### src/rtl/multicycle_load_sequencer.sv
// Control FSM for the multi-cycle MIPS datapath: registered load strobes,
// memory handshake and datapath mux selects, one phase per state.
// Optional feature macro: SEQ_INSTR_CNT_EN adds a 32-bit retired-instruction counter.
module multicycle_load_sequencer #(
    parameter int unsigned MEM_TIMEOUT = 15
) (
    input  logic        clk,
    input  logic        rst,
    input  logic [5:0]  opcode,
    input  logic        alu_zero,
    input  logic        mem_ack,
    output logic        mem_req,
    output logic        mem_we,
    output logic        addr_sel,
    output logic        load_pc,
    output logic        load_npc,
    output logic        load_ir,
    output logic        load_a,
    output logic        load_b,
    output logic        load_imm,
    output logic        load_alu,
    output logic        load_lmd,
    output logic [1:0]  pc_sel,
    output logic [1:0]  alu_op,
    output logic        alu_src_b,
    output logic        reg_write,
    output logic        reg_dst,
    output logic        wb_sel,
    output logic        halted,
    output logic        error,
    output logic [2:0]  state
`ifdef SEQ_INSTR_CNT_EN
    ,
    output logic [31:0] instr_count
`endif
);

    localparam int unsigned WAIT_W = 8;

    localparam logic [5:0] OP_R    = 6'h00;
    localparam logic [5:0] OP_J    = 6'h02;
    localparam logic [5:0] OP_BEQ  = 6'h04;
    localparam logic [5:0] OP_ADDI = 6'h08;
    localparam logic [5:0] OP_LW   = 6'h23;
    localparam logic [5:0] OP_SW   = 6'h2B;
    localparam logic [5:0] OP_HALT = 6'h3F;

    localparam logic [1:0] PC_NPC = 2'b00;
    localparam logic [1:0] PC_BR  = 2'b01;
    localparam logic [1:0] PC_JMP = 2'b10;

    typedef enum logic [2:0] {
        S_IDLE   = 3'd0,
        S_FETCH  = 3'd1,
        S_DECODE = 3'd2,
        S_EXEC   = 3'd3,
        S_MEM    = 3'd4,
        S_WB     = 3'd5,
        S_HALT   = 3'd7
    } state_t;

    typedef struct packed {
        logic       mem_req;
        logic       mem_we;
        logic       addr_sel;
        logic       load_pc;
        logic       load_npc;
        logic       load_ir;
        logic       load_a;
        logic       load_b;
        logic       load_imm;
        logic       load_alu;
        logic       load_lmd;
        logic [1:0] pc_sel;
        logic [1:0] alu_op;
        logic       alu_src_b;
        logic       reg_write;
        logic       reg_dst;
        logic       wb_sel;
        logic       halted;
        logic       error;
    } ctl_t;

    state_t              cur_state, nxt_state;
    logic [WAIT_W-1:0]   wait_cnt, wait_nxt;
    ctl_t                ctl, ctl_nxt;
    logic [1:0]          alu_op_c;
    logic                alu_src_b_c;
    logic                timeout_c;

    // Controls for entering FETCH: PC load with its source, next request raised.
    function automatic ctl_t fetch_ctl(input logic [1:0] sel);
        ctl_t c;
        c         = '0;
        c.load_pc = 1'b1;
        c.pc_sel  = sel;
        c.mem_req = 1'b1;
        return c;
    endfunction

    // ALU control decode for the instruction held in IR.
    always_comb begin
        alu_op_c    = 2'b00;
        alu_src_b_c = 1'b0;
        case (opcode)
            OP_R:                 begin alu_op_c = 2'b10; alu_src_b_c = 1'b0; end
            OP_ADDI, OP_LW, OP_SW: begin alu_op_c = 2'b00; alu_src_b_c = 1'b1; end
            OP_BEQ:               begin alu_op_c = 2'b01; alu_src_b_c = 1'b0; end
            default:              begin alu_op_c = 2'b00; alu_src_b_c = 1'b0; end
        endcase
    end

    assign timeout_c = (wait_cnt == WAIT_W'(MEM_TIMEOUT - 1));

    // Next state and next-cycle output values; strobes only on state entry.
    always_comb begin
        nxt_state = cur_state;
        wait_nxt  = wait_cnt;
        ctl_nxt   = '0;
        case (cur_state)
            S_IDLE: begin
                nxt_state       = S_FETCH;
                wait_nxt        = '0;
                ctl_nxt.mem_req = 1'b1;
            end
            S_FETCH: begin
                if (mem_ack) begin
                    nxt_state        = S_DECODE;
                    wait_nxt         = '0;
                    ctl_nxt.load_ir  = 1'b1;
                    ctl_nxt.load_npc = 1'b1;
                end else if (timeout_c) begin
                    nxt_state      = S_HALT;
                    wait_nxt       = '0;
                    ctl_nxt.halted = 1'b1;
                    ctl_nxt.error  = 1'b1;
                end else begin
                    wait_nxt        = wait_cnt + WAIT_W'(1);
                    ctl_nxt.mem_req = 1'b1;
                end
            end
            S_DECODE: begin
                case (opcode)
                    OP_HALT: begin
                        nxt_state      = S_HALT;
                        ctl_nxt.halted = 1'b1;
                    end
                    OP_J: begin
                        nxt_state = S_FETCH;
                        wait_nxt  = '0;
                        ctl_nxt   = fetch_ctl(PC_JMP);
                    end
                    OP_R, OP_ADDI, OP_LW, OP_SW, OP_BEQ: begin
                        nxt_state         = S_EXEC;
                        ctl_nxt.load_a    = 1'b1;
                        ctl_nxt.load_b    = 1'b1;
                        ctl_nxt.load_imm  = 1'b1;
                        ctl_nxt.alu_op    = alu_op_c;
                        ctl_nxt.alu_src_b = alu_src_b_c;
                    end
                    default: begin
                        nxt_state = S_FETCH;
                        wait_nxt  = '0;
                        ctl_nxt   = fetch_ctl(PC_NPC);
                    end
                endcase
            end
            S_EXEC: begin
                if (opcode == OP_BEQ) begin
                    nxt_state = S_FETCH;
                    wait_nxt  = '0;
                    ctl_nxt   = fetch_ctl(alu_zero ? PC_BR : PC_NPC);
                end else if (opcode == OP_LW || opcode == OP_SW) begin
                    // ALU controls stay stable while load_alu clocks ALUOut.
                    nxt_state         = S_MEM;
                    wait_nxt          = '0;
                    ctl_nxt.load_alu  = 1'b1;
                    ctl_nxt.mem_req   = 1'b1;
                    ctl_nxt.addr_sel  = 1'b1;
                    ctl_nxt.mem_we    = (opcode == OP_SW);
                    ctl_nxt.alu_op    = ctl.alu_op;
                    ctl_nxt.alu_src_b = ctl.alu_src_b;
                end else if (opcode == OP_R || opcode == OP_ADDI) begin
                    nxt_state         = S_WB;
                    ctl_nxt.load_alu  = 1'b1;
                    ctl_nxt.reg_write = 1'b1;
                    ctl_nxt.reg_dst   = (opcode == OP_R);
                    ctl_nxt.alu_op    = ctl.alu_op;
                    ctl_nxt.alu_src_b = ctl.alu_src_b;
                end else begin
                    nxt_state = S_FETCH;
                    wait_nxt  = '0;
                    ctl_nxt   = fetch_ctl(PC_NPC);
                end
            end
            S_MEM: begin
                if (mem_ack) begin
                    wait_nxt = '0;
                    if (opcode == OP_LW) begin
                        nxt_state         = S_WB;
                        ctl_nxt.load_lmd  = 1'b1;
                        ctl_nxt.reg_write = 1'b1;
                        ctl_nxt.wb_sel    = 1'b1;
                        ctl_nxt.alu_op    = ctl.alu_op;
                        ctl_nxt.alu_src_b = ctl.alu_src_b;
                    end else begin
                        nxt_state = S_FETCH;
                        ctl_nxt   = fetch_ctl(PC_NPC);
                    end
                end else if (timeout_c) begin
                    nxt_state      = S_HALT;
                    wait_nxt       = '0;
                    ctl_nxt.halted = 1'b1;
                    ctl_nxt.error  = 1'b1;
                end else begin
                    wait_nxt          = wait_cnt + WAIT_W'(1);
                    ctl_nxt.mem_req   = 1'b1;
                    ctl_nxt.addr_sel  = 1'b1;
                    ctl_nxt.mem_we    = ctl.mem_we;
                    ctl_nxt.alu_op    = ctl.alu_op;
                    ctl_nxt.alu_src_b = ctl.alu_src_b;
                end
            end
            S_WB: begin
                nxt_state = S_FETCH;
                wait_nxt  = '0;
                ctl_nxt   = fetch_ctl(PC_NPC);
            end
            S_HALT: begin
                nxt_state      = S_HALT;
                ctl_nxt.halted = 1'b1;
                ctl_nxt.error  = ctl.error;
            end
            default: begin
                nxt_state = S_IDLE;
                wait_nxt  = '0;
            end
        endcase
    end

    // State, wait counter and all outputs are flops.
    always_ff @(posedge clk or negedge rst) begin
        if (!rst) begin
            cur_state <= S_IDLE;
            wait_cnt  <= '0;
            ctl       <= '0;
        end else begin
            cur_state <= nxt_state;
            wait_cnt  <= wait_nxt;
            ctl       <= ctl_nxt;
        end
    end

`ifdef SEQ_INSTR_CNT_EN
    // Counts instructions retired back into FETCH; IDLE start and HALT excluded.
    always_ff @(posedge clk or negedge rst) begin
        if (!rst) begin
            instr_count <= '0;
        end else if (nxt_state == S_FETCH &&
                     (cur_state == S_DECODE || cur_state == S_EXEC ||
                      cur_state == S_MEM    || cur_state == S_WB)) begin
            instr_count <= instr_count + 32'd1;
        end
    end
`endif

    assign mem_req   = ctl.mem_req;
    assign mem_we    = ctl.mem_we;
    assign addr_sel  = ctl.addr_sel;
    assign load_pc   = ctl.load_pc;
    assign load_npc  = ctl.load_npc;
    assign load_ir   = ctl.load_ir;
    assign load_a    = ctl.load_a;
    assign load_b    = ctl.load_b;
    assign load_imm  = ctl.load_imm;
    assign load_alu  = ctl.load_alu;
    assign load_lmd  = ctl.load_lmd;
    assign pc_sel    = ctl.pc_sel;
    assign alu_op    = ctl.alu_op;
    assign alu_src_b = ctl.alu_src_b;
    assign reg_write = ctl.reg_write;
    assign reg_dst   = ctl.reg_dst;
    assign wb_sel    = ctl.wb_sel;
    assign halted    = ctl.halted;
    assign error     = ctl.error;
    assign state     = cur_state;

endmodule

### config.mk
export PLATFORM = ihp-sg13g2
export DESIGN_NAME = multicycle_load_sequencer
export DESIGN_NICKNAME = d
export VERILOG_FILES = /design/src/rtl/multicycle_load_sequencer.sv
export SDC_FILE = /design/constraint.sdc
export NUM_CORES = 1
export LEC_CHECK = 0
export BUFFER_PORTS_ARGS = -buffer_cell sg13g2_buf_2
export CORE_MARGIN = 20
export CORE_UTILIZATION = 45
export DETAILED_ROUTE_END_ITERATION = 10
export HOLD_SLACK_MARGIN = 0.15
export PLACE_DENSITY_LB_ADDON = 0.08
export SETUP_SLACK_MARGIN = 0.5
export SLEW_MARGIN = 0
export SYNTH_ARGS = -nofsm -noshare
export SYNTH_HDL_FRONTEND = slang
export SYNTH_SLANG_ARGS = --single-unit
### constraint.sdc
create_clock -name clk -period 1.4 [get_ports clk]
set_input_delay 0.21 -clock clk [delete_from_list [all_inputs] [get_ports clk]]
set_output_delay 0.21 -clock clk [all_outputs]
set_load 0.05 [all_outputs]
==> run metrics, run 1 <==
RSZ-0062 raised after global routing true; highest metal used Metal4; Placed Area 3100 sq um; GRT Util Overall 0.0615; HPWL Detailed 4340 um; synth warn 1; max cap viols 0; synthesis-to-layout area growth 34.4%; Worst Setup Start Kind register; die height 118 um; DRT Metal2 WL 3270 um; post-route setup TNS 0 ns; Clock Skew 0.0118 ns; # Taps 0; CTS tree built; Final Critical Period 1.04 ns; final estimated routing congestion in global placement 0.492; WL/cell 24.8 um; Hold Fails Final Rpt 0; top cells by area, synth dfrbpq_1 (50%), o21ai_1 (7.2%), nor2_1 (5.2%); Yosys top cell by area dfrbpq_1; first-pass GRT wire length 9580 um; Power Density 646 nW/um^2; cells along the critical path buf_8 -> o21ai_1 -> a21oi_1 -> o21ai_1 -> buf_2 -> nand2_1 -> o21ai_1; Slew HR 0.914; FP Rows 20; CP max FO 5; quantity of I/O buffers inserted on ports 33; DIE WIDTH 118 um; Worst EP required 1.46 ns; H-tree depth 2; Mapped Area 2770 sq um; grt ovf 0; post-synth top area share 0.496; Arr. time, crit path 1.10 ns; drt total wl 6610 um; drt pass-1 iters 4; cell mode on critical path o21ai_1; clock buffer depth 2; fillers 299; Mapped Avg Cell Area 15.3 sq um; share of layout cells above drive strength 1 0.323; initial antenna violation count 0; IO Pins 34; Net Count, Synth 191; fin util 0.629; Pleak 0.164 uW; Nets 275; sequential area share after synthesis 0.496; final hold slack 0.218 ns; Hold Crit Class input pin to register; core box area 5910 sq um; pins over their fanout limit 0; CP Capture Type register; Initial Utilization 0.468; clock latency on the worst-skew pair 0.20 ns; die area 14,000 sq um; Vias 1,680; setup violators final 0; outcome finished, final reports clean; Critical Path Slowest Stage Cell dfrbpq_2; vias per inst 6.32; Max IR drop VDD 4370 uV; CTS clk-pin slew, worst paths 0.06 ns; post-route antenna net violation count 0; max frequency 0.960 GHz; final period utilization 0.744; WL Metal3 2960 um; commonest non-fill, non-tap cell in the layout buf_2; synthesized flop and latch total 28; Metal4 WL post-DR 381 um; Yosys cell types 28; crit path kind register to register; vias in the first global route 1,538; commonest cells after routing, fill and taps aside buf_2 (43), buf_1 (39), o21ai_1 (22), dfrbpq_1 (22), nor2_1 (14); ant diodes 0; final count of pins violating max slew 0; # DRC 0; crit-path max cell delay 0.22 ns; Num CTS Buffers 5; largest net degree at the start of global routing 9; clk sinks 28; root buffer cell buf_4; worst slew pin tran 0.215 ns; Initial DRC Count 109; post-route cell area 3720 sq um; Syn Inst Count 181
## through the flow
step | total power, uW | std cells | setup slack (ns)
after global placement | 1830 | 216 | 0.189
after CTS | 2240 | 247 | 0.377
final | 2400 | 266 | 0.358
after detailed placement | 1840 | 216 | 0.113
after global routing | 2500 | 266 | 0.298
after floorplan | 1720 | 181 | 0.366
## flip-flops by register name, indices dropped and copies added, names as in the netlist, 2 cells and up
| signal | count |
|---|---|
| alu_op | 2 |
| pc_sel | 2 |
| state | 3 |
| wait_cnt | 8 |
## metal layers
layer	GRT usage	vias to the layer above
Metal1	-	812
Metal2	0.158	774
Metal3	0.0960	94
Metal4	0	0
Metal5	0	-
## final timing paths
| kind | startpoint | to | slack [ns] | depth (start not counted) |
|---|---|---|---|---|
| worst min-delay path | opcode[1] | pc_sel[1] | 0.22 | 3 |
| worst max-delay path | state[0] | wait_cnt[1] | 0.36 | 7 |
| min in group asynchronous | rst | wait_cnt[4] | 0.24 | 1 |
| max in group asynchronous | rst | error | 0.81 | 3 |
| worst max register to register | state[0] | wait_cnt[1] | 0.36 | 7 |
| worst min register to register | error | error | 0.31 | 2 |
## synth_stat cells
cell type,count
a21o_1,4
a21oi_1,12
a221oi_1,1
a22oi_1,8
and2_1,6
and3_1,4
buf_1,4
buf_2,3
buf_4,2
buf_8,1
dfrbpq_1,28
inv_1,14
nand2_1,14
nand2b_1,4
nand3_1,7
nand3b_1,3
nand4_1,2
nor2_1,20
nor2b_1,5
nor3_1,5
nor3_2,1
nor4_1,2
o21ai_1,22
or2_1,4
or3_1,1
or4_1,2
or4_2,1
xor2_1,1
## where the power goes
group	switching, uW	internal, uW
sequential	58.7	1200
clock	172	156
combinational	480	332
total	712	1690
## cells by family after synthesis
logic type / Yosys count / share of synthesized area
AOI/OAI and AO/OA: 47 / 0.166
and+or+nand+nor: 81 / 0.266
xor gates and xnor gates: 1 / 0.00525
DFF: 28 / 0.496
buffers and inverters: 24 / 0.0669
## timing repair
action / 4_1_cts / 5_1_grt
resized for setup: 18 / 23
setup buffers: 22 / 19
pin swaps: 15 / 23
hold endpoints to repair: 1 / 0
hold buffers: 1 / 0
setup endpoints to repair: 22 / 28
## critical path, delay by kind of cell (launching register included)
kind / cells / cell delay (ns)
buffers and inverters: 2 / 0.21
and+or+nand+nor: 1 / 0.09
DFF: 1 / 0.22
AOI/OAI and AO/OA: 4 / 0.38
## area by class of cell
class | count | area [sq um] | share of cell area
inverters | 14 | 79.8 | 0.0215
flip-flops and latches | 28 | 1380 | 0.372
repair buffers | 87 | 858 | 0.231
multi-input cells | 129 | 1300 | 0.351
clock buffers | 8 | 94.3 | 0.0254
(Power assumes the default switching activity.)
==> run 2: changes to the inputs <==
--- a/config.mk
+++ b/config.mk
@@ -5,6 +5,7 @@
 export SDC_FILE = /design/constraint.sdc
 export NUM_CORES = 1
 export LEC_CHECK = 0
+export ABC_AREA = 1
 export BUFFER_PORTS_ARGS = -buffer_cell sg13g2_buf_2
 export CORE_MARGIN = 20
 export CORE_UTILIZATION = 45
==> constraint.sdc (replaced) <==
create_clock -name clk -period 1.1 [get_ports clk]
set_input_delay 0.165 -clock clk [delete_from_list [all_inputs] [get_ports clk]]
set_output_delay 0.165 -clock clk [all_outputs]
set_load 0.05 [all_outputs]
==> run 2 against run 1 <==
  * Via count fell by 17%
  * Clock skew fell by 0.0058 ns
  * Clock power rose by 24%
  * Largest power group unchanged
  * First-iteration DRC count fell by 28%
==> run metrics, run 2 <==
outcome finished, final reports clean; commonest non-fill, non-tap cell in the layout buf_1; Hold Path Depth 2; Final Critical Period 0.989 ns; Clock Skew 0.00597 ns; Mapped Avg Cell Area 15.1 sq um; Yosys top cell by area dfrbpq_1; first-pass GRT wire length 8850 um; # Taps 0; max frequency 1.01 GHz; Clock power frac 0.137; post-route setup TNS 0 ns; Pleak 0.136 uW; clock latency on the worst-skew pair 0.20 ns; quantity of I/O buffers inserted on ports 33; commonest cells after routing, fill and taps aside buf_1 (46), nand2_2 (28), nand2_1 (27); Reg power frac 0.544; CTS tree built; Worst Setup Start Kind register; share of layout cells above drive strength 1 0.465; die area 13,900 sq um; most common cell in the netlist nand2_1; post-synthesis compound-gate area fraction 0.0421; Worst EP required 1.19 ns; reg2reg start state[2]; crit path kind register to register; RSZ-0062 raised after global routing true; top cells by area, synth dfrbpq_1 (50%), nand2_1 (9.1%), nand2_2 (8.4%); Reg2Reg Capture Point wait_cnt[0]; R2R depth 8; CP Capture Type register; clk sinks 28; Placed Area 3110 sq um; Gate power share 0.319; Mapped Area 2720 sq um; Hold Fails Final Rpt 0; switching share of total power 0.269; Yosys cell types 25; synthesized flop and latch total 28; synth warn 1; vias in the first global route 1,413; internal power 2170 uW; fillers 266; Initial DRC Count 78; dpl ws 0.0130 ns; synthesis-to-layout area growth 45.3%; die height 118 um; HPWL Detailed 4060 um; Net Count, Synth 190; final estimated routing congestion in global placement 0.529; vias per inst 5.19; worst hold endpoint reg_dst; post-synth top area share 0.505; root buffer cell buf_4; Vias 1,397; clock buffer depth 2; mux cell area share after synthesis 0; FP Rows 19; worst slew pin tran 0.213 ns; Top reg by flops wait_cnt; drt total wl 5820 um; grt ovf 0; Nets 278; max cap viols 0; DIE WIDTH 118 um; Worst Setup Slack, final 0.111 ns; Synth Flop Type dfrbpq_1; CP max FO 8; H-tree depth 2; Max IR drop VDD 6930 uV; Post-synth top cells nand2_1 (34), dfrbpq_1 (28), inv_1 (23); Syn Inst Count 180; IO Pins 34; P_sw 799 uW; setup violators final 0; WL/cell 21.6 um; Slew HR 0.915; hold_sp opcode[3]; FF-to-FF setup slack 0.11 ns; simple-gate share of the synthesized area 0.376; CTS clk-pin slew, worst paths 0.05 ns; pins over their fanout limit 0; drt pass-1 iters 4; final count of pins violating max slew 0; post-route cell area 3950 sq um; core box area 5550 sq um; Hold Crit Class input pin to register; largest net degree at the start of global routing 9; post-route antenna net violation count 0; sequential area share after synthesis 0.505; Initial Utilization 0.490; Arr. time, crit path 1.08 ns; # DRC 0; initial antenna violation count 0; GRT Util Overall 0.0576; Num CTS Buffers 5; XOR/XNOR share of the synthesized area 0.00534; Power Density 751 nW/um^2; ant diodes 0; max FFs per register 8; final period utilization 0.899; main combinational cell family by area after synthesis simple AND/OR/NAND/NOR gates
[run 2: cell count changes in the layout (fill, tap and decap cells not counted), moves of 11 or more]
cell,change
buf_8,+23
nand2_2,+24
buf_2,-26
dfrbpq_1,-13
nand2_1,+17
dfrbpq_2,+13
a21oi_1,-11
o21ai_1,-15
[run 2: stage by stage]
stage	total power [uW]	util	std cells	hold WS (ns)
CTS	2920	0.695	261	0.124
global placement	2210	0.560	222	0.281
global route	3090	0.712	269	0.118
detailed placement	2230	0.560	222	0.279
floorplan	2040	-	180	0.221
finish	2970	0.712	269	0.128
[run 2: cell type report]
cell class / instances / area [sq um] / area share
multi-input cells: 122 / 1220 / 0.309
clock buffers: 8 / 94.3 / 0.0239
inverters: 25 / 151 / 0.0381
flip-flops and latches: 28 / 1410 / 0.356
repair buffers: 86 / 1080 / 0.273
[run 2: routing by layer]
| metal | global-route usage | wire length (um) | vias up |
|---|---|---|---|
| Metal4 | 0 | 107 | 0 |
| Metal3 | 0.0870 | 2530 | 16 |
| Metal1 | - | - | 761 |
| Metal5 | 0 | 0 | - |
| Metal2 | 0.152 | 3180 | 620 |
[run 2: kinds of logic (layout without fill, tap and decap cells)]
family	after synthesis	count (layout)
XOR/XNOR	1	1
buffers and inverters	30	119
flip-flops	28	28
AO/OA/AOI/OAI	12	12
AND/OR/NAND/NOR	109	109
[run 2: worst max-delay path: stages, from the launching register on]
cell and delay [ns]:
dfrbpq_2 0.23, nor3_2 0.15, nand3_1 0.15, nand2_2 0.07
nor2_2 0.04, nand3_1 0.06, buf_8 0.10, nand2_2 0.06
nand2_2 0.03
[run 2: worst max-delay path by stage]
stage	startpoint	end	slack, ns
finish	state[2]	wait_cnt[0]	0.11
global route	state[1]	load_pc	0.05
CTS	state[2]	wait_cnt[2]	0.12
detailed placement	opcode[4]	wait_cnt[2]	0.01
global placement	opcode[4]	wait_cnt[2]	0.05
floorplan	state[1]	wait_cnt[5]	0.08
[run 2: timing repair]
item | CTS | global route
pin swaps | 12 | 9
endpoints found under the hold margin | 3 | 3
setup endpoints to repair | 52 | 52
setup buffers | 31 | 8
resized for setup | 74 | 11
[run 2: power groups by stage]
stage          Combinational [uW]  Clock [uW]  Sequential, uW
5_1_grt                      1020         453            1620
4_1_cts                       884         419            1610
3_5_place_dp                  591           0            1630
2_1_floorplan                 277           0            1760
6_report                      947         408            1610
3_3_place_gp                  583           0            1630
==> run 3: changes to the inputs <==
--- a/config.mk
+++ b/config.mk
@@ -12,7 +12,6 @@
 export DETAILED_ROUTE_END_ITERATION = 10
 export HOLD_SLACK_MARGIN = 0.15
 export PLACE_DENSITY_LB_ADDON = 0.08
-export SETUP_SLACK_MARGIN = 0.5
 export SLEW_MARGIN = 0
 export SYNTH_ARGS = -nofsm -noshare
 export SYNTH_HDL_FRONTEND = slang
==> run 3 against run 2 <==
  * Sequential share of layout area increased by 6.0 points
  * Clock-buffer cell count unchanged
  * Clock skew barely moved
  * Critical endpoint is now wait_cnt[7]
  * Final area shrank 16%
  * Critical path depth did not move
  * Setup slack worse by 0.0099 ns
  * Flip-flop and latch count unchanged
  * Total power shrank 11%
  * Register-to-register slack hardly changed
  * Sequential power about the same
  * Die area did not move
  * Routed wire length fell by 15%
==> run metrics, run 3 (synthesized netlist as in run 2, its figures left out) <==
first-pass GRT wire length 7900 um; GRT Util Overall 0.0507; total power 2650 uW; final period utilization 0.908; FF-to-FF setup slack 0.10 ns; commonest cells after routing, fill and taps aside buf_2 (36), nand2_1 (32), dfrbpq_1 (24); outcome finished, final reports clean; setup violators final 0; worst slew pin tran 0.199 ns; CP Capture Type register; post-route setup TNS 0 ns; CP top delay family simple AND/OR/NAND/NOR gates; max frequency 1.00 GHz; largest net degree at the start of global routing 9; HPWL Detailed 3970 um; Slew HR 0.921; max cap viols 0; crit path kind register to register; share of layout cells above drive strength 1 0.357; CTS clk-pin slew, worst paths 0.05 ns; Top reg by flops wait_cnt; Placed Area 3100 sq um; drt total wl 4920 um; clock buffer depth 2; post-route antenna net violation count 0; Num CTS Buffers 5; Initial Utilization 0.490; Hold Fails Final Rpt 0; post-route cell area 3310 sq um; IO Pins 34; Max IR drop VDD 4830 uV; CTS tree built; H-tree depth 2; root buffer cell buf_4; die height 118 um; initial antenna violation count 0; die area 13,900 sq um; CP max FO 4; Pleak 0.156 uW; Buf/Inv on CP 0; synthesis-to-layout area growth 21.8%; Power Density 799 nW/um^2; Vias 1,276; WL/cell 20.4 um; # DRC 0; ant diodes 0; FP Rows 19; vias in the first global route 1,332; Critical Path Slowest Stage Cell dfrbpq_1; Clock Skew 0.00567 ns; cells along the critical path nand2_2 -> nor2_2 -> nand2_1 -> nor2_2 -> nand3_1 -> xnor2_1 -> nand2_1 -> nand2_2; quantity of I/O buffers inserted on ports 33; crit-path max cell delay 0.24 ns; Nets 250; drt pass-1 iters 4; Hold Crit Class input pin to asynchronous set/reset pin; vias per inst 5.29; Arr. time, crit path 1.09 ns; final count of pins violating max slew 0; DIE WIDTH 118 um; core box area 5550 sq um; Worst Setup Start Kind register; final estimated routing congestion in global placement 0.528; Worst EP required 1.19 ns; Initial DRC Count 58; commonest non-fill, non-tap cell in the layout buf_2; Final Critical Period 0.999 ns; pins over their fanout limit 0; max FFs per register 8; clock latency on the worst-skew pair 0.20 ns; grt ovf 0; clk sinks 28; # Taps 0
run 3: stage by stage:
stage | hold WS (ns) | util | instances | setup WS, ns
2_1_floorplan | 0.221 | - | 180 | 0.0721
3_3_place_gp | 0.281 | 0.559 | 224 | 0.0602
3_5_place_dp | 0.283 | 0.559 | 224 | 0.0271
4_1_cts | 0.175 | 0.585 | 235 | 0.0559
5_1_grt | 0.183 | 0.597 | 241 | -0.00774
6_report | 0.185 | 0.597 | 241 | 0.101
run 3: area by class of cell:
cell class / count / area (sq um)
fillers: 317 / 2240
flip-flops and latches: 28 / 1380
clock buffers: 8 / 94.3
repair buffers: 58 / 530
multi-input cells: 122 / 1160
inverters: 25 / 143
run 3: path summary, 6_finish.rpt:
check,end,startpoint,cells past startpoint
min in group clk,pc_sel[1],opcode[0],3
max in group asynchronous,load_ir,rst,2
worst min register to register,alu_op[0],alu_op[0],2
worst max-delay path,wait_cnt[7],wait_cnt[0],8
worst min-delay path,wait_cnt[3],rst,1
worst max register to register,wait_cnt[7],wait_cnt[0],8
run 3: timing repair:
action,CTS,global route
endpoints found under the hold margin,3,0
setup buffers,0,6
resized for setup,0,6
hold buffers,3,0
setup endpoints to repair,0,15
run 3: metal layers:
layer / GRT usage / routed length, um / up-vias
Metal1: - / - / 705
Metal2: 0.112 / 2330 / 554
Metal3: 0.0929 / 2470 / 17
Metal4: 0 / 121 / 0
Metal5: 0 / 0 / -
run 3: where the power goes:
group,internal [uW],switching (uW),total [uW]
Sequential,1530,67.7,1600
Combinational,219,417,636
Clock,199,212,411
run 3: worst register-to-register path, stage by stage, from the launching register on:
cell	delay, ns
dfrbpq_1	0.24
nand2_2	0.08
nor2_2	0.06
nand2_1	0.09
nor2_2	0.08
nand3_1	0.12
xnor2_1	0.12
nand2_1	0.05
nand2_2	0.05
